Note: the PDK is modified. The flow below ran on ASAP7 with modified .lib files, in which the cells' delays, pin capacitances and power were randomly rescaled. The results are therefore not those of the original ASAP7. The other PDK files (.lef, .gds, wire RC) are unchanged.

==> src/rtl/instr_fetch.sv <==
// instr_fetch: PC-driven instruction fetch with a 2-entry {pc, word} FIFO, redirect/flush and halt at PC 0.
// Optional waitrequest stall counter is built when INSTR_FETCH_STALL_CNT_EN is defined.
module instr_fetch #(
    parameter logic [31:0] RESET_VECTOR = 32'hBFC0_0000
) (
    input  logic        clk,
    input  logic        reset_n,
    output logic [31:0] avm_address,
    output logic        avm_read,
    input  logic        avm_waitrequest,
    input  logic [31:0] avm_readdata,
    output logic [31:0] mem_in,
    output logic        fetch,
    output logic [31:0] pc_out,
    input  logic        instr_ack,
    input  logic        redirect,
    input  logic [31:0] redirect_pc,
    output logic        halted,
    output logic [31:0] stall_cycles
);
    typedef enum logic [1:0] {IDLE, REQ, DRAIN, HALT} state_t;
    state_t      state_q;
    logic [31:0] npc_q, addr_q;
    logic        read_q, halted_q, rd_q;
    logic [1:0]  cnt_q;
    logic [31:0] pc_q [2];
    logic [31:0] word_q [2];
    logic        accept, pending, pop, push, b2b, wr_idx;
    logic [1:0]  cnt_pop, cnt_after;
    logic [31:0] npc_inc, rpc;
    assign accept    = read_q && !avm_waitrequest;
    assign pending   = read_q && avm_waitrequest;
    assign pop       = instr_ack && fetch && !redirect;
    assign push      = accept && state_q == REQ && !redirect;
    assign cnt_pop   = cnt_q - {1'b0, pop};
    assign cnt_after = cnt_pop + {1'b0, push};
    assign npc_inc   = npc_q + 32'd4;
    assign rpc       = redirect_pc & ~32'h3;
    assign wr_idx    = rd_q ^ cnt_q[0];
    // Back-to-back read only when the FIFO still has room after this cycle's push/pop.
    assign b2b       = !cnt_after[1] && npc_inc != '0;
    always_ff @(posedge clk or negedge reset_n) begin
        if (!reset_n) begin
            state_q  <= IDLE;
            npc_q    <= RESET_VECTOR;
            addr_q   <= RESET_VECTOR;
            read_q   <= 1'b0;
            halted_q <= 1'b0;
            rd_q     <= 1'b0;
            cnt_q    <= '0;
            pc_q     <= '{default: '0};
            word_q   <= '{default: '0};
        end else if (redirect) begin
            // A stalled request must stay on the bus, so it is drained and its data dropped.
            cnt_q    <= '0;
            npc_q    <= rpc;
            read_q   <= pending;
            state_q  <= pending ? DRAIN : (rpc == '0 ? HALT : IDLE);
            halted_q <= !pending && rpc == '0;
        end else begin
            if (push) begin
                pc_q[wr_idx]   <= addr_q;
                word_q[wr_idx] <= avm_readdata;
            end
            rd_q  <= rd_q ^ pop;
            cnt_q <= cnt_after;
            case (state_q)
                IDLE: begin
                    if (npc_q == '0) begin
                        state_q  <= HALT;
                        halted_q <= 1'b1;
                    end else if (!cnt_pop[1]) begin
                        state_q <= REQ;
                        read_q  <= 1'b1;
                        addr_q  <= npc_q;
                    end
                end
                REQ: begin
                    if (accept) begin
                        npc_q <= npc_inc;
                        if (b2b) begin
                            addr_q <= npc_inc;
                        end else begin
                            state_q <= IDLE;
                            read_q  <= 1'b0;
                        end
                    end
                end
                DRAIN: begin
                    if (accept) begin
                        state_q <= IDLE;
                        read_q  <= 1'b0;
                    end
                end
                default: ;
            endcase
        end
    end
    assign avm_address = addr_q;
    assign avm_read    = read_q;
    assign fetch       = cnt_q != '0;
    assign mem_in      = word_q[rd_q];
    assign pc_out      = pc_q[rd_q];
    assign halted      = halted_q;
`ifdef INSTR_FETCH_STALL_CNT_EN
    logic [31:0] stall_q;
    always_ff @(posedge clk or negedge reset_n) begin
        if (!reset_n) stall_q <= '0;
        else if (pending && stall_q != 32'hFFFF_FFFF) stall_q <= stall_q + 32'd1;
    end
    assign stall_cycles = stall_q;
`else
    assign stall_cycles = '0;
`endif
endmodule

==> config.mk <==
export PLATFORM = asap7
export DESIGN_NAME = instr_fetch
export DESIGN_NICKNAME = d
export VERILOG_FILES = /design/src/rtl/instr_fetch.sv
export SDC_FILE = /design/constraint.sdc
export NUM_CORES = 1
export LEC_CHECK = 0
export ABC_AREA = 1
export BUFFER_PORTS_ARGS = -buffer_cell BUFx2_ASAP7_75t_R
export CAP_MARGIN = 10
export CORE_MARGIN = 1
export CORE_UTILIZATION = 58
export CORNER = TC
export DETAILED_ROUTE_END_ITERATION = 7
export PLACE_DENSITY_LB_ADDON = 0.3
export SYNTH_ARGS = -nofsm -noshare
export SYNTH_HDL_FRONTEND = slang
export SYNTH_SLANG_ARGS = --single-unit
export TC_NLDM_LIB_FILES = /design/modified/asap7sc7p5t_AO_RVT_TT_nldm_211120.lib /design/modified/asap7sc7p5t_INVBUF_RVT_TT_nldm_220122.lib /design/modified/asap7sc7p5t_OA_RVT_TT_nldm_211120.lib /design/modified/asap7sc7p5t_SIMPLE_RVT_TT_nldm_211120.lib /design/modified/asap7sc7p5t_SEQ_RVT_TT_nldm_220123.lib
==> constraint.sdc <==
# times in ps, capacitances in fF
create_clock -name clk -period 510 [get_ports clk]
set_clock_uncertainty 10 [all_clocks]
set_input_delay 102 -clock clk [delete_from_list [all_inputs] [get_ports clk]]
set_output_delay 102 -clock clk [all_outputs]
set_load 1 [all_outputs]
==> asap7_excerpts/config.mk <==
# Some lines of asap7/config.mk
# A value set with ?= is a default, which the design's own settings replace.
export DONT_USE_CELLS          = *x1p*_ASAP7* *xp*_ASAP7*
export DONT_USE_CELLS          += SDF* ICG*
export IO_PLACER_H             ?= M4
export IO_PLACER_V             ?= M5
export PLACE_DENSITY ?= 0.60
export MIN_ROUTING_LAYER       ?= M2
export MIN_CLK_ROUTING_LAYER   ?= M4
export MAX_ROUTING_LAYER       ?= M7
==> asap7_excerpts/tech.lef <==
# Some lines of asap7/lef/asap7_tech_1x_201209.lef
LAYER M1
  TYPE ROUTING ;
  DIRECTION VERTICAL ;
  PITCH 0.036 ;
  WIDTH 0.018 ;
END M1
LAYER M2
  TYPE ROUTING ;
  DIRECTION HORIZONTAL ;
  WIDTH 0.018 ;
  PITCH 0.045 0.036 ;
END M2
LAYER M3
  TYPE ROUTING ;
  DIRECTION VERTICAL ;
  PITCH 0.036 ;
  WIDTH 0.018 ;
END M3
LAYER M4
  TYPE ROUTING ;
  DIRECTION HORIZONTAL ;
  PITCH 0.048 ;
  WIDTH 0.024 ;
END M4
LAYER M5
  TYPE ROUTING ;
  DIRECTION VERTICAL ;
  PITCH 0.048 ;
  WIDTH 0.024 ;
END M5
LAYER M6
  TYPE ROUTING ;
  DIRECTION HORIZONTAL ;
  PITCH 0.064 ;
  WIDTH 0.032 ;
END M6
LAYER M7
  TYPE ROUTING ;
  DIRECTION VERTICAL ;
  PITCH 0.064 ;
  WIDTH 0.032 ;
  TYPE ROUTING ;
  DIRECTION VERTICAL ;
END M7
# Some lines of asap7/lef/asap7sc7p5t_28_R_1x_220121a.lef
SITE asap7sc7p5t
  CLASS CORE ;
  SIZE 0.054 BY 0.270 ;
END asap7sc7p5t
==> asap7_excerpts/setRC.tcl <==
# Some lines of asap7/setRC.tcl
# Resistance in kohm and capacitance in fF, per um of wire. Final timing uses extracted values instead.
set_layer_rc -layer M2 -resistance 4.62311E-02 -capacitance 1.84542E-01
set_layer_rc -layer M3 -resistance 3.63251E-02 -capacitance 1.53955E-01
set_layer_rc -layer M4 -resistance 2.03083E-02 -capacitance 1.89434E-01
set_layer_rc -layer M5 -resistance 1.93005E-02 -capacitance 1.71593E-01
set_layer_rc -layer M6 -resistance 1.18619E-02 -capacitance 1.76146E-01
set_layer_rc -layer M7 -resistance 1.25311E-02 -capacitance 1.47030E-01
set_wire_rc -signal -resistance 3.23151E-02 -capacitance 1.73323E-01
set_wire_rc -clock -resistance 5.13971E-02 -capacitance 1.44549E-01
==> asap7_excerpts/modified/cells.lib <==
/* Modified .lib (not the original ASAP7 values) */
/* An excerpt, not the whole library; the values are the modified ones that the flow read. It holds,
   for a selection of cell families, the type with the most total area after synthesis (run 1). Some
   cells of the worst setup path after layout (run 1) are included. Delay tables are given for some
   arcs of that path, cut to the rows and columns near its slews and loads. Where several tables fit
   an arc's edges, the slowest sets its delay; tables that set no delay on this path are left out.
   The other tables are samples, cut to their first index points. Units and nominal conditions, the
   same in each file, are given once. Everything else is left out. */
/* /design/modified/asap7sc7p5t_AO_RVT_TT_nldm_211120.lib (modified) */
library (asap7sc7p5t_AO_RVT_TT_nldm_211120) {
  delay_model : table_lookup;
  capacitive_load_unit (1,ff);
  leakage_power_unit : "1pW";
  time_unit : "1ps";
  voltage_unit : "1V";
  input_threshold_pct_fall : 50;
  input_threshold_pct_rise : 50;
  nom_voltage : 0.7;
  output_threshold_pct_fall : 50;
  output_threshold_pct_rise : 50;
  slew_lower_threshold_pct_fall : 10;
  slew_lower_threshold_pct_rise : 10;
  slew_upper_threshold_pct_fall : 90;
  slew_upper_threshold_pct_rise : 90;
  lu_table_template (delay_template_7x7_x1) {
    variable_1 : input_net_transition;
    variable_2 : total_output_net_capacitance;
  }
  power_lut_template (power_template_7x7_x1) {
    variable_1 : input_transition_time;
    variable_2 : total_output_net_capacitance;
  }
  cell (AO21x1_ASAP7_75t_R) {
    area : 0.08748;
    leakage_power () {
      value : 172.293;
    }
    pin (Y) {
      direction : output;
      function : "(A1 * A2) + (B)";
      timing () {
        related_pin : "B";
        timing_sense : positive_unate;
        timing_type : combinational;
        when : "(!A1 * A2)";
        cell_fall (delay_template_7x7_x1) {
          index_1 ("20, 40");
          index_2 ("0.72, 1.44, 2.88");
          values ( \
            "25.1097, 28.2016, 33.5792", \
            "29.5205, 32.7166, 38.1817" \
          );
        }
      }
      internal_power () {
        related_pin : "B";
        when : "(!A1 * !A2)";
        rise_power (power_template_7x7_x1) {
          index_1 ("5, 10, 20");
          index_2 ("0.72, 1.44");
          values ( \
            "0.114211, 0.118792", \
            "0.109511, 0.113833", \
            "0.104905, 0.108547" \
          );
        }
      }
    }
    pin (A1) {
      direction : input;
      capacitance : 0.594947;
    }
    pin (A2) {
      direction : input;
      capacitance : 0.609921;
    }
    pin (B) {
      direction : input;
      capacitance : 0.610689;
    }
  }
}
/* /design/modified/asap7sc7p5t_INVBUF_RVT_TT_nldm_220122.lib (modified) */
library (asap7sc7p5t_INVBUF_RVT_TT_nldm_211120) {
  lu_table_template (delay_template_7x7_x1) {
    variable_1 : input_net_transition;
    variable_2 : total_output_net_capacitance;
  }
  cell (BUFx16f_ASAP7_75t_R) {
    area : 0.32076;
    pin (Y) {
      direction : output;
      function : "A";
      timing () {
        related_pin : "A";
        timing_sense : positive_unate;
        timing_type : combinational;
        cell_rise (delay_template_7x7_x1) {
          index_1 ("20, 40, 80");
          index_2 ("23.04, 46.08");
          values ( \
            "37.128, 46.0322", \
            "44.7102, 53.6748", \
            "55.2986, 64.3516" \
          );
        }
      }
    }
    pin (A) {
      direction : input;
      capacitance : 2.83366;
    }
  }
  cell (BUFx2_ASAP7_75t_R) {
    area : 0.0729;
    leakage_power () {
      value : 137.79;
    }
    pin (Y) {
      direction : output;
      function : "A";
      timing () {
        related_pin : "A";
        timing_sense : positive_unate;
        timing_type : combinational;
        cell_fall (delay_template_7x7_x1) {
          index_1 ("5, 10, 20, 40");
          index_2 ("1.44, 2.88");
          values ( \
            "24.3791, 28.4034", \
            "26.6037, 30.6566", \
            "31.4613, 35.4012", \
            "39.9581, 44.1165" \
          );
        }
      }
    }
    pin (A) {
      direction : input;
      capacitance : 0.646478;
    }
  }
  cell (BUFx3_ASAP7_75t_R) {
    area : 0.08748;
    pin (Y) {
      direction : output;
      function : "A";
      timing () {
        related_pin : "A";
        timing_sense : positive_unate;
        timing_type : combinational;
        cell_rise (delay_template_7x7_x1) {
          index_1 ("40, 80");
          index_2 ("5.76, 11.52");
          values ( \
            "42.6749, 53.101", \
            "52.2167, 62.6508" \
          );
        }
      }
    }
    pin (A) {
      direction : input;
      capacitance : 0.761804;
    }
  }
  cell (INVx1_ASAP7_75t_R) {
    area : 0.04374;
    leakage_power () {
      value : 106.922;
    }
    pin (Y) {
      direction : output;
      function : "!A";
      timing () {
        related_pin : "A";
        timing_sense : negative_unate;
        timing_type : combinational;
        cell_rise (delay_template_7x7_x1) {
          index_1 ("5, 10");
          index_2 ("0.72, 1.44, 2.88");
          values ( \
            "5.94015, 8.46348, 13.3949", \
            "7.48145, 9.98967, 14.8891" \
          );
        }
      }
    }
    pin (A) {
      direction : input;
      capacitance : 0.650924;
    }
  }
}
/* /design/modified/asap7sc7p5t_OA_RVT_TT_nldm_211120.lib (modified) */
library (asap7sc7p5t_OA_RVT_TT_nldm_211120) {
  lu_table_template (delay_template_7x7_x1) {
    variable_1 : input_net_transition;
    variable_2 : total_output_net_capacitance;
  }
  cell (OA21x2_ASAP7_75t_R) {
    area : 0.10206;
    leakage_power () {
      value : 321.858;
    }
    pin (Y) {
      direction : output;
      function : "(A1 * B) + (A2 * B)";
      timing () {
        related_pin : "A1";
        timing_sense : positive_unate;
        timing_type : combinational;
        cell_rise (delay_template_7x7_x1) {
          index_1 ("5, 10, 20");
          index_2 ("1.44, 2.88, 5.76");
          values ( \
            "23.1384, 27.184, 34.2057", \
            "24.8068, 28.8496, 35.8626", \
            "28.4381, 32.4195, 39.4449" \
          );
        }
      }
    }
    pin (A1) {
      direction : input;
      capacitance : 0.693355;
    }
    pin (A2) {
      direction : input;
      capacitance : 0.731114;
    }
    pin (B) {
      direction : input;
      capacitance : 0.715817;
    }
  }
}
/* /design/modified/asap7sc7p5t_SIMPLE_RVT_TT_nldm_211120.lib (modified) */
library (asap7sc7p5t_SIMPLE_RVT_TT_nldm_211120) {
  lu_table_template (delay_template_7x7_x1) {
    variable_1 : input_net_transition;
    variable_2 : total_output_net_capacitance;
  }
  power_lut_template (power_template_7x7_x1) {
    variable_1 : input_transition_time;
    variable_2 : total_output_net_capacitance;
  }
  cell (AND3x1_ASAP7_75t_R) {
    area : 0.08748;
    leakage_power () {
      value : 118.897;
    }
    pin (Y) {
      direction : output;
      function : "(A * B * C)";
      timing () {
        related_pin : "A";
        timing_sense : positive_unate;
        timing_type : combinational;
        cell_rise (delay_template_7x7_x1) {
          index_1 ("5, 10, 20");
          index_2 ("0.72, 1.44, 2.88");
          values ( \
            "28.4742, 33.3913, 41.8005", \
            "30.1587, 35.1373, 43.4499", \
            "33.8846, 38.7201, 47.1146" \
          );
        }
      }
    }
    pin (A) {
      direction : input;
      capacitance : 0.589755;
    }
    pin (B) {
      direction : input;
      capacitance : 0.553015;
    }
    pin (C) {
      direction : input;
      capacitance : 0.55229;
    }
  }
  cell (NAND2x1_ASAP7_75t_R) {
    area : 0.08748;
    leakage_power () {
      value : 169.698;
    }
    pin (Y) {
      direction : output;
      function : "(!A) + (!B)";
      timing () {
        related_pin : "A";
        timing_sense : negative_unate;
        timing_type : combinational;
        cell_rise (delay_template_7x7_x1) {
          index_1 ("5, 10");
          index_2 ("0.72, 1.44");
          values ( \
            "15.9807, 20.5456", \
            "18.6225, 23.3372" \
          );
        }
      }
    }
    pin (A) {
      direction : input;
      capacitance : 0.871361;
    }
    pin (B) {
      direction : input;
      capacitance : 0.871491;
    }
  }
  cell (NOR2x1_ASAP7_75t_R) {
    area : 0.08748;
    leakage_power () {
      value : 122.274;
    }
    pin (Y) {
      direction : output;
      function : "(!A * !B)";
      timing () {
        related_pin : "A";
        timing_sense : negative_unate;
        timing_type : combinational;
        cell_fall (delay_template_7x7_x1) {
          index_1 ("40, 80");
          index_2 ("0.72, 1.44");
          values ( \
            "24.4474, 29.6864", \
            "33.0566, 39.7015" \
          );
        }
      }
      internal_power () {
        related_pin : "B";
        rise_power (power_template_7x7_x1) {
          index_1 ("5, 10");
          index_2 ("0.72, 1.44");
          values ( \
            "0.228081, 0.232551", \
            "0.22085, 0.227728" \
          );
        }
      }
    }
    pin (A) {
      direction : input;
      capacitance : 1.21165;
    }
    pin (B) {
      direction : input;
      capacitance : 1.23079;
    }
  }
  cell (OR2x2_ASAP7_75t_R) {
    area : 0.08748;
    leakage_power () {
      value : 217.77;
    }
    pin (Y) {
      direction : output;
      function : "(A) + (B)";
      timing () {
        related_pin : "A";
        timing_sense : positive_unate;
        timing_type : combinational;
        cell_rise (delay_template_7x7_x1) {
          index_1 ("5, 10");
          index_2 ("1.44, 2.88, 5.76");
          values ( \
            "18.1294, 21.4352, 27.3488", \
            "19.858, 23.1794, 29.0957" \
          );
        }
      }
    }
    pin (A) {
      direction : input;
      capacitance : 0.638463;
    }
    pin (B) {
      direction : input;
      capacitance : 0.656163;
    }
  }
  cell (TIEHIx1_ASAP7_75t_R) {
    area : 0.04374;
    leakage_power () {
      value : 0.929443;
    }
    pin (H) {
      direction : output;
      function : "1";
    }
  }
  cell (XOR2x2_ASAP7_75t_R) {
    area : 0.16038;
    leakage_power () {
      value : 466.625;
    }
    pin (Y) {
      direction : output;
      function : "(A * !B) + (!A * B)";
      timing () {
        related_pin : "A";
        timing_sense : positive_unate;
        timing_type : combinational;
        when : "!B";
        cell_rise (delay_template_7x7_x1) {
          index_1 ("5, 10, 20");
          index_2 ("1.44, 2.88");
          values ( \
            "26.4289, 30.9112", \
            "27.813, 32.2921", \
            "30.3792, 34.8375" \
          );
        }
      }
    }
    pin (A) {
      direction : input;
      capacitance : 1.05896;
    }
    pin (B) {
      direction : input;
      capacitance : 1.11784;
    }
  }
}
/* /design/modified/asap7sc7p5t_SEQ_RVT_TT_nldm_220123.lib (modified) */
library (asap7sc7p5t_SEQ_RVT_TT_nldm_220123) {
  lu_table_template (delay_template_7x7) {
    variable_1 : input_net_transition;
    variable_2 : total_output_net_capacitance;
  }
  power_lut_template (passive_power_template_7x1) {
    variable_1 : input_transition_time;
  }
  cell (DFFASRHQNx1_ASAP7_75t_R) {
    area : 0.37908;
    leakage_power () {
      value : 415.519;
    }
    pin (QN) {
      direction : output;
      function : "IQN";
      timing () {
        related_pin : "CLK";
        timing_sense : non_unate;
        timing_type : rising_edge;
        cell_rise (delay_template_7x7) {
          index_1 ("20, 40, 80");
          index_2 ("2.88, 5.76");
          values ( \
            "73.5986, 88.4069", \
            "79.4514, 94.2639", \
            "87.749, 102.561" \
          );
        }
      }
    }
    pin (CLK) {
      direction : input;
      capacitance : 0.435125;
      internal_power () {
        when : "(!D * !RESETN * !SETN * !QN)";
        rise_power (passive_power_template_7x1) {
          index_1 ("5, 10");
          values ( \
            "0.205601, 0.203363" \
          );
        }
      }
    }
    pin (D) {
      direction : input;
      capacitance : 0.527978;
    }
    pin (RESETN) {
      direction : input;
      capacitance : 0.695403;
    }
    pin (SETN) {
      direction : input;
      capacitance : 1.01468;
    }
    ff (IQN,IQNN) {
      clear : "!SETN";
      clocked_on : "CLK";
      next_state : "!D";
      preset : "!RESETN";
    }
  }
}
Results with the modified .lib:
# Use of the excerpt's cells after synthesis (run 1)
# cell_type n total_area_um2
set synth_cells_by_type {}
lappend synth_cells_by_type {DFFASRHQNx1 191 72.404}
lappend synth_cells_by_type {AO21x1 162 14.172}
lappend synth_cells_by_type {NOR2x1 114 9.973}
lappend synth_cells_by_type {NAND2x1 89 7.786}
lappend synth_cells_by_type {BUFx2 100 7.290}
lappend synth_cells_by_type {OA21x2 64 6.532}
lappend synth_cells_by_type {INVx1 139 6.080}
lappend synth_cells_by_type {AND3x1 69 6.036}
lappend synth_cells_by_type {XOR2x2 19 3.047}
lappend synth_cells_by_type {OR2x2 25 2.187}
lappend synth_cells_by_type {BUFx3 7 0.612}
lappend synth_cells_by_type {TIEHIx1 1 0.044}
lappend synth_cells_by_type {{types not in the excerpt (21)} 207 23.911}
lappend synth_cells_by_type {total 1187 160.074}

# Worst setup path after layout (run 1), arc by arc
# Extracted parasitics: loads include the wires, and delays are computed at the effective capacitance, not at the whole load.
dict set report layout_path_start {
  path_type {register to output}
  launch_clk_at_ps 126.0
}
# cell_type arc edge_in_out input_wire_delay_ps in_slew_ps fanout load_fF cell_delay_ps
set layout_arcs {}
lappend layout_arcs {DFFASRHQNx1 {CLK to QN} {rise to rise} 0.0 23.9 2 3.66 78.6}
lappend layout_arcs {BUFx3 {A to Y} {rise to rise} 0.2 49.2 4 7.77 48.0}
lappend layout_arcs {BUFx16f {A to Y} {rise to rise} 1.3 37.9 30 29.81 44.4}
lappend layout_arcs {NOR2x1 {A to Y} {rise to fall} 6.6 40.3 1 0.72 24.5}
lappend layout_arcs {AO21x1 {B to Y} {fall to fall} 0.1 23.3 1 1.15 27.7}
lappend layout_arcs {BUFx2 {A to Y} {fall to fall} 0.1 13.6 1 1.16 27.5}
dict set report layout_capture {
  arrival_time_ps 385.2
  required_ps 398.0
  slack_ps 12.8
}

Results with the modified .lib:
==> flow_summary_export.csv, run 1 <==
group,metric,value,unit
cts,clk_pin_slew,24,ps
pwr,ir_worst_vdd,6650,uV
finish,fill_cells,1501,
sta,finalSetupViolations,0,
cts,cts_root_buf,"BUFx4",
floorplan,start_util,58.6,%
setup_path,critPathLaunchType,"flop",
run_status,outcome,"completed",
floorplan,ios,200,
floorplan,die_area,346,um2
global_routing,grt_overflow,0,
finish,utilization,69.1,%
setup_path,path_class,"reg -> out",
sta,max_slew_margin,35.7,%
global_routing,first_global_vias,10700,
place,place_ws,31.1,ps
sta,max_freq,2010,MHz
global_routing,grtUsageTotal,11.9,%
setup_path,required,398,ps
pwr,clkPwrFrac,13.5,%
synth,postSynthAreaPerCell,0.135,um2
synth,synth_cell_type_count,33,
cts,cts_sinks,191,
sta,setup_tns,0,ps
cts,cts_tree,"done",
finish,most-common-layout-cells,"BUFx2 (214), DFFASRHQNx1 (191), TIEHIx1 (191)",
synth,ys_ff_latch,191,
finish,diodes,0,
sta,finalCriticalPeriod,497,ps
pwr,internal-power,1190,uW
sta,hold_viol,0,
setup_path,arrival,385,ps
sta,hold_ws,6.00,ps
pwr,switching_share,43.8,%
pwr,p_per_area,11200,mW/mm2
setup_path,end_kind,"primary output",
pwr,seqPwrFrac,30.9,%
place,place_hpwl,2310,um
route,avgViaCountPerCell,6.86,
route,drt-initial-drc-count,252,
floorplan,die_h,18.6,um
setup_path,cp_max_fo,30,
sta,worst_slack,12.8,ps
setup_path,r2r_cells,9,
pwr,finalPower,2120,uW
route,m3WireLength,1670,um
synth,syn-instance-count,1187,
finish,drive_gt1_share,26.7,%
route,drt_first_pass_iters,4,
global_routing,grt_pass1_wl,5340,um
cts,htreeDepth,4,
run,cap_violations,0,
sta,period_share,97.5,%
cts,numCtsBuffers,17,
sta,worstMarginPinSlew,206,ps
pwr,comb_power_share,55.6,%
sta,maxSlewViolCount,0,
global_routing,grt_max_degree,67,
setup_path,max_stage_delay,79,ps
synth,yosysSeqAreaShare,45.2,%
floorplan,core.rowCount,61,
place,gp_congestion,0.542,
route,wl_m2,1160,um
pwr,leakage,0.174,uW
cts,clockBufferDepth,2,
floorplan,chipWidth,18.6,um
route,wl_m4,427,um
setup_path,path_cells,"BUFx3, BUFx16f, NOR2x1, AO21x1, BUFx2",
finish,final_nets,1625,
route,remaining_drc_errors,0,
cts,insertion_delay,128,ps
finish,syn_to_final_growth,17.8,%
synth,yosys_warnings,1,
route,routedWlPerCell,1.99,um
pwr,p_switching,929,uW
route,dr_total_vias,11600,
synth,syn_area,160,um2
route,wirelength,3360,um
floorplan,core_area,273,um2
place,port-buffer-count,161,
setup_path,cp_slowest_cell,"DFFASRHQNx1",
finish,final_common_cell,"BUFx2",
route,route.antenna.remaining_nets,0,
hold_path,hp-class,"in -> async",
-- final timing paths --
| path | start | to | slack, ps |
|---|---|---|---|
| worst max register to register | state_q[1] | avm_address[30] | 33 |
| worst min register to register | pc_q[28] | pc_q[28] | 60 |
| max in group asynchronous | reset_n | avm_address[28] | 303 |
| worst min-delay path | reset_n | npc_q[21] | 6 |
| min in group clk | redirect_pc[21] | npc_q[21] | 6 |
| worst max-delay path | rd_q | pc_out[3] | 13 |
-- what timing repair did --
action	4_1_cts	5_1_grt
hold endpoints to repair	95	0
gates resized for setup	0	2
setup buffers	1	0
gates cloned	1	1
setup endpoints to repair	52	10
hold buffers	51	0
-- flip-flops by register name, summed over array words and instances, names as in the netlist --
signal and count:
word_q 64, pc_q 60, avm_address 30, npc_q 30, cnt_q 2, state_q 2
avm_read 1, halted 1, rd_q 1
-- cell type report --
type,count,area (um2),share of cell area [%]
Multi-Input combinational cell,740,72.6,38.5
Sequential cell,191,72.4,38.4
Timing Repair Buffer,238,19.2,10.2
Tie cell,227,9.93,5.27
Inverter,141,6.27,3.33
Clock buffer,22,3.82,2.03
Tap cell,122,3.56,1.89
Clock inverter,10,0.744,0.394
-- per-stage QoR --
step                      cell area (um2)  cells
final                                 189   1691
after CTS                             188   1690
after floorplan                       170   1412
after global placement                180   1605
after global routing                  189   1691
after detailed placement              180   1605
-- critical path: cells and delay by family, from the launching register on --
kind,cells,cell delay (ps)
AO/OA/AOI/OAI,1,28
AND/OR/NAND/NOR,1,24
flip-flops,1,79
buffers and inverters,3,120
-- layer usage --
metal / track usage [%] / part of all wire (%) / up-vias
M1: - / - / 4352
M2: 28.2 / 35 / 6273
M3: 24.4 / 50 / 842
M4: 3.21 / 13 / 134
M5: 2.53 / 2.9 / 0
M6: 0 / 0 / 0
M7: 0 / 0 / -
-- cells by family after synthesis --
logic type	share of synthesized area (%)
and+or+nand+nor	19.9
AOI/OAI and AO/OA	23.2
buffers and inverters	9.36
DFF	45.2
xor gates and xnor gates	2.20
other	0.0546
-- power groups by stage --
stage / registers (uW) / clock network (uW) / logic [uW]
after floorplan: 646 / 0 / 924
after global placement: 661 / 0 / 1140
after detailed placement: 666 / 0 / 1160
after CTS: 655 / 288 / 1180
after global routing: 664 / 300 / 1240
final: 655 / 286 / 1180
-- Yosys cell counts --
master / n / area, um2
AND2x2: 30 / 2.62
AND3x1: 69 / 6.04
AO21x1: 162 / 14.2
AO221x1: 11 / 1.60
AO22x1: 6 / 0.787
AO31x2: 2 / 0.467
AO32x1: 3 / 0.350
AOI211x1: 3 / 0.525
AOI21x1: 84 / 9.80
AOI22x1: 8 / 1.17
BUFx2: 100 / 7.29
BUFx3: 7 / 0.612
BUFx4f: 1 / 0.117
BUFx6f: 5 / 0.729
DFFASRHQNx1: 191 / 72.4
INVx1: 139 / 6.08
INVx3: 1 / 0.0729
INVx4: 1 / 0.0875
NAND2x1: 89 / 7.79
NAND2x2: 1 / 0.146
NOR2x1: 114 / 9.97
NOR2x2: 1 / 0.146
OA21x2: 64 / 6.53
OA22x2: 1 / 0.146
OAI21x1: 14 / 1.63
OR2x2: 25 / 2.19
OR3x1: 13 / 1.14
OR4x1: 17 / 1.74
OR5x1: 1 / 0.117
TIEHIx1: 1 / 0.0437
TIELOx1: 1 / 0.0437
XNOR2x2: 3 / 0.481
XOR2x2: 19 / 3.05
No activity file was read; power rests on OpenSTA's default activity.
==> run 2, diff against run 1 <==
--- a/config.mk
+++ b/config.mk
@@ -11,8 +11,9 @@
 export CORE_MARGIN = 1
 export CORE_UTILIZATION = 58
 export CORNER = TC
+export CTS_CLUSTER_DIAMETER = 25
 export DETAILED_ROUTE_END_ITERATION = 7
-export PLACE_DENSITY_LB_ADDON = 0.3
+export PLACE_DENSITY_LB_ADDON = 0.15
 export SYNTH_ARGS = -nofsm -noshare
 export SYNTH_HDL_FRONTEND = slang
 export SYNTH_SLANG_ARGS = --single-unit
Results with the modified .lib:
==> run 2 against run 1 <==
  * Via count increased by 1.5%
  * Die area unchanged
  * Cell count increased by 0.47%
  * Global-route usage increased by 0.11 points
  * Non-clock buffer count increased by 9
  * Critical endpoint is now pc_out[7]
  * Largest cell class unchanged
  * Highest routed layer unchanged
==> flow_summary_export.csv, run 2 (synthesis results as in run 1) <==
group,metric,value,unit
global_routing,grt_overflow,0,
pwr,ir_worst_vdd,6520,uV
cts,clockBufferDepth,2,
global_routing,grtUsageTotal,12.0,%
setup_path,arrival,382,ps
finish,fill_cells,1542,
finish,reg_top3,"word_q x64, pc_q x60",
finish,seqCellArea,72.4,um2
sta,setup_tns,0,ps
route,wirelength,3440,um
cts,cts_sinks,191,
pwr,leakage,0.175,uW
run_status,outcome,"completed",
finish,largest_register_ff_count,64,
sta,max_slew_margin,26.7,%
floorplan,chipWidth,18.6,um
finish,diodes,0,
finish,top_register,"word_q",
sta,hold_ws,8.44,ps
setup_path,critPathLaunchType,"flop",
sta,hold_viol,0,
route,dr_total_vias,11800,
route,route.antenna.remaining_nets,0,
cts,insertion_delay,127,ps
cts,cts_root_buf,"BUFx4",
floorplan,start_util,58.6,%
finish,finalInstanceArea,190,um2
sta,max_freq,2020,MHz
cts,numCtsBuffers,17,
cts,htreeDepth,4,
finish,drive_gt1_share,27.1,%
finish,syn_to_final_growth,18.4,%
finish,multi_input_area,72.7,um2
global_routing,grt_max_degree,77,
route,wl_m2,1190,um
setup_path,end_kind,"primary output",
sta,rsz0062_at_grt,"true",
pwr,p_per_area,11300,mW/mm2
sta,finalCriticalPeriod,494,ps
floorplan,die_area,346,um2
setup_path,path_delay_family,"buffers and inverters",
hold_path,hp-class,"in -> reg",
route,avgViaCountPerCell,6.93,
route,m3WireLength,1720,um
route,drt-initial-drc-count,315,
setup_path,max_stage_delay,87,ps
route,wl_m4,442,um
place,place_area,180,um2
run,cap_violations,0,
place,place_ws,29.1,ps
sta,maxSlewViolCount,0,
finish,most-common-layout-cells,"BUFx2 (215), DFFASRHQNx1 (191), TIEHIx1 (191)",
route,drt_first_pass_iters,4,
global_routing,first_global_vias,10700,
finish,utilization,69.4,%
setup_path,required,398,ps
place,place_hpwl,2330,um
floorplan,ios,200,
setup_path,cp_max_fo,15,
floorplan,core.rowCount,61,
global_routing,grt_pass1_wl,5370,um
cts,clk_pin_slew,24,ps
finish,final_nets,1634,
route,routedWlPerCell,2.03,um
floorplan,core_area,273,um2
place,gp_congestion,0.550,
floorplan,die_h,18.6,um
setup_path,path_class,"reg -> out",
sta,worst_slack,15.8,ps
setup_path,crit_buf_inv,3,
cts,cts_tree,"done",
sta,period_share,96.9,%
finish,final_common_cell,"BUFx2",
route,remaining_drc_errors,0,
setup_path,cp_slowest_cell,"DFFASRHQNx1",
place,port-buffer-count,161,
setup_path,path_cells,"BUFx6f, BUFx16f, NOR2x1, AO21x1, BUFx2",
sta,worstMarginPinSlew,235,ps
sta,finalSetupViolations,0,
[run 2: changes by cell type in the layout (fill, tap and decap cells not counted), sizes merged]
cell / change
BUF: +8
[run 2: final timing paths]
path / to / cells after the start / start / slack [ps]
max in group asynchronous: word_q[35] / 3 / reset_n / 322
max: pc_out[7] / 5 / rd_q / 16
min in group asynchronous: avm_address[9] / 2 / reset_n / 14
max reg2reg: npc_q[15] / 7 / state_q[1] / 24
min: npc_q[3] / 3 / redirect_pc[3] / 8
min reg2reg: word_q[54] / 2 / word_q[54] / 60
[run 2: stage by stage]
stage	total power [uW]	cells
floorplan	1570	1412
global placement	1810	1606
detailed placement	1820	1606
CTS	2130	1692
global route	2230	1699
finish	2140	1699
[run 2: power breakdown]
part	internal [uW]	total, uW	switching (uW)
clock network	128	286	159
registers	532	655	123
logic	545	1200	653
total	1200	2140	935
[run 2: worst min-delay path: cells and delay by family]
kind	cells	cell delay [ps]
AOI/OAI and AO/OA	2	39
buffers and inverters	1	21
[run 2: cell type report]
| cell class | count | area share (%) |
|---|---|---|
| Clock buffer | 21 | 2.02 |
| Inverter | 141 | 3.30 |
| Multi-Input combinational cell | 740 | 38.3 |
| Sequential cell | 191 | 38.2 |
| Tap cell | 122 | 1.88 |
| Tie cell | 227 | 5.24 |
| Timing Repair Buffer | 247 | 10.7 |
| Clock inverter | 10 | 0.385 |
[run 2: metal layers]
layer	part of all wire, %	vias up	GRT usage [%]
M3	50	869	24.5
M1	-	4369	-
M2	34	6415	28.6
M5	2.6	0	2.45
M7	0	-	0
M6	0	0	0
M4	13	124	3.38
[run 2: repair_timing]
| item | 4_1_cts | 5_1_grt |
|---|---|---|
| endpoints found under the hold margin | 94 | 4 |
| hold buffers | 51 | 4 |
| endpoints found under the setup margin | 5 | 25 |
| cloned | 2 | 2 |
| resized for setup | 0 | 5 |
| setup buffers | 2 | 1 |
==> run 3, diff against run 2 <==
--- a/config.mk
+++ b/config.mk
@@ -14,6 +14,7 @@
 export CTS_CLUSTER_DIAMETER = 25
 export DETAILED_ROUTE_END_ITERATION = 7
 export PLACE_DENSITY_LB_ADDON = 0.15
+export SLEW_MARGIN = 5
 export SYNTH_ARGS = -nofsm -noshare
 export SYNTH_HDL_FRONTEND = slang
 export SYNTH_SLANG_ARGS = --single-unit
==> constraint.sdc (replaced) <==
# times in ps, capacitances in fF
create_clock -name clk -period 510 [get_ports clk]
set_clock_uncertainty 10 [all_clocks]
set_input_delay 153 -clock clk [delete_from_list [all_inputs] [get_ports clk]]
set_output_delay 153 -clock clk [all_outputs]
set_load 1 [all_outputs]
Results with the modified .lib:
==> run 3 against run 2 <==
  * The run now ends with setup timing unresolved
  * Sequential share of layout area is 0.18 points lower
  * Sequential power is 1% higher
  * Die area stayed put
  * Non-clock buffer count is 28 lower
  * Wire length is 1.9% lower
  * Design area is 0.46% higher
  * Highest routed layer unchanged
  * Flip-flop and latch count stayed put
  * Largest cell class unchanged
  * Global-route usage is 0.093 points lower
==> flow_summary_export.csv, run 3 (synthesis results as in run 1) <==
group,metric,value,unit
run_status,failed_checks,"setup timing",
finish,largest_register_ff_count,64,
cts,htreeDepth,4,
floorplan,chipWidth,18.6,um
place,place_area,181,um2
floorplan,start_util,58.6,%
setup_path,crit_top_cell,"BUFx12f",
floorplan,die_h,18.6,um
cts,cts_root_buf,"BUFx4",
floorplan,die_area,346,um2
finish,seqCellArea,72.4,um2
setup_path,cp_slowest_cell,"DFFASRHQNx1",
sta,worstMarginPinSlew,235,ps
setup_path,r2r_cells,10,
pwr,p_per_area,11700,mW/mm2
global_routing,busiest_layer,"M2",
route,dr_total_vias,11700,
place,gp_congestion,0.578,
setup_path,path_cells,"BUFx6f, BUFx12f, BUFx12f, NOR2x1, AO21x1, BUFx3",
sta,maxSlewViolCount,0,
global_routing,grtUsageTotal,11.9,%
setup_path,critPathLaunchType,"flop",
setup_path,arrival,374,ps
setup_path,r2r_start,"npc_q[18]",
global_routing,first_global_vias,10500,
sta,hold_ws,19.7,ps
global_routing,grt_overflow,0,
finish,most-common-layout-cells,"DFFASRHQNx1 (191), TIEHIx1 (191), AO21x1 (162)",
setup_path,path_delay_family,"buffers and inverters",
finish,fill_cells,1541,
finish,multi_input_area,73.8,um2
sta,hold_viol,0,
cts,hold_buffers,0,
finish,drive_gt1_share,27.0,%
cts,numCtsBuffers,17,
place,port-buffer-count,161,
finish,utilization,69.8,%
route,wl_m2,1180,um
setup_path,path_class,"reg -> out",
sta,finalSetupViolations,61,
sta,max_freq,1860,MHz
route,remaining_drc_errors,0,
global_routing,use_m3,23.8,%
route,drt-initial-drc-count,319,
floorplan,core_area,273,um2
run,cap_violations,0,
setup_path,startpoint,"rd_q",
pwr,leakage,0.179,uW
finish,syn_to_final_growth,19.0,%
finish,top_register,"word_q",
pwr,ir_worst_vdd,6450,uV
global_routing,grt_pass1_wl,5310,um
finish,diodes,0,
route,wirelength,3380,um
global_routing,grt_util_m4,3.42,%
floorplan,core.rowCount,61,
setup_path,path_depth,6,
cts,cts_tree,"done",
global_routing,grt.m2_usage,28.8,%
finish,finalInstanceArea,190,um2
run_status,outcome,"finished with violations",
setup_path,cp_max_fo,7,
cts,insertion_delay,126,ps
floorplan,ios,200,
sta,finalCriticalPeriod,537,ps
hold_path,hp-class,"in -> async",
sta,worst_slack,-27.0,ps
route,avgViaCountPerCell,7.00,
route,route.antenna.remaining_nets,0,
setup_path,max_stage_delay,76,ps
finish,final_nets,1606,
sta,max_slew_margin,26.4,%
setup_path,required,347,ps
setup_path,crit_buf_inv,4,
finish,reg_top3,"word_q x64, pc_q x60",
global_routing,grt_max_degree,72,
setup_path,end_kind,"primary output",
cts,clk_pin_slew,24,ps
sta,period_share,105,%
route,wl_m4,430,um
cts,cts_sinks,191,
cts,clockBufferDepth,2,
sta,rsz0062_at_grt,"true",
route,routedWlPerCell,2.02,um
route,m3WireLength,1660,um
setup_path,r2r_slack,49,ps
route,drt_first_pass_iters,4,
place,place_hpwl,2390,um
## run 3: cell type report
cell class | instances | share of cell area (%)
Multi-Input combinational cell | 740 | 38.7
Sequential cell | 191 | 38.0
Timing Repair Buffer | 219 | 10.5
Tie cell | 227 | 5.21
Inverter | 141 | 3.28
Clock buffer | 21 | 1.99
Tap cell | 122 | 1.87
Clock inverter | 10 | 0.390
## run 3: path summary, 6_finish.rpt
path | end
setup / recovery | pc_out[20]
hold / removal | word_q[25]
setup reg to reg | avm_address[30]
hold reg to reg | word_q[34]
max in group asynchronous | pc_q[4]
min in group clk | npc_q[4]
## run 3: power by group
part           internal [uW]  switching [uW]  total [uW]
clock                    126             159         285
sequential               532             131         663
combinational            595             676        1270
total                   1250             966        2220
## run 3: through the flow
stage	setup slack (ps)	instances	TNS [ps]	total power, uW
finish	-27.0	1671	-1228	2220
global route	-40.3	1671	-2187	2310
CTS	-26.6	1669	-1364	2190
detailed placement	4.11	1625	0	1830
global placement	8.83	1625	0	1820
floorplan	19.9	1412	0	1570
## run 3: metal layers
metal	up-vias	part of all wire, %
M5	0	3.2
M1	4313	-
M7	-	0
M6	0	0
M4	136	13
M2	6442	35
M3	802	49
## run 3: timing repair
item                       CTS  global route
setup buffers                3             2
setup endpoints to repair   62            70
gates resized for setup     52            27
pin swaps                    0             2
gates cloned                10             0
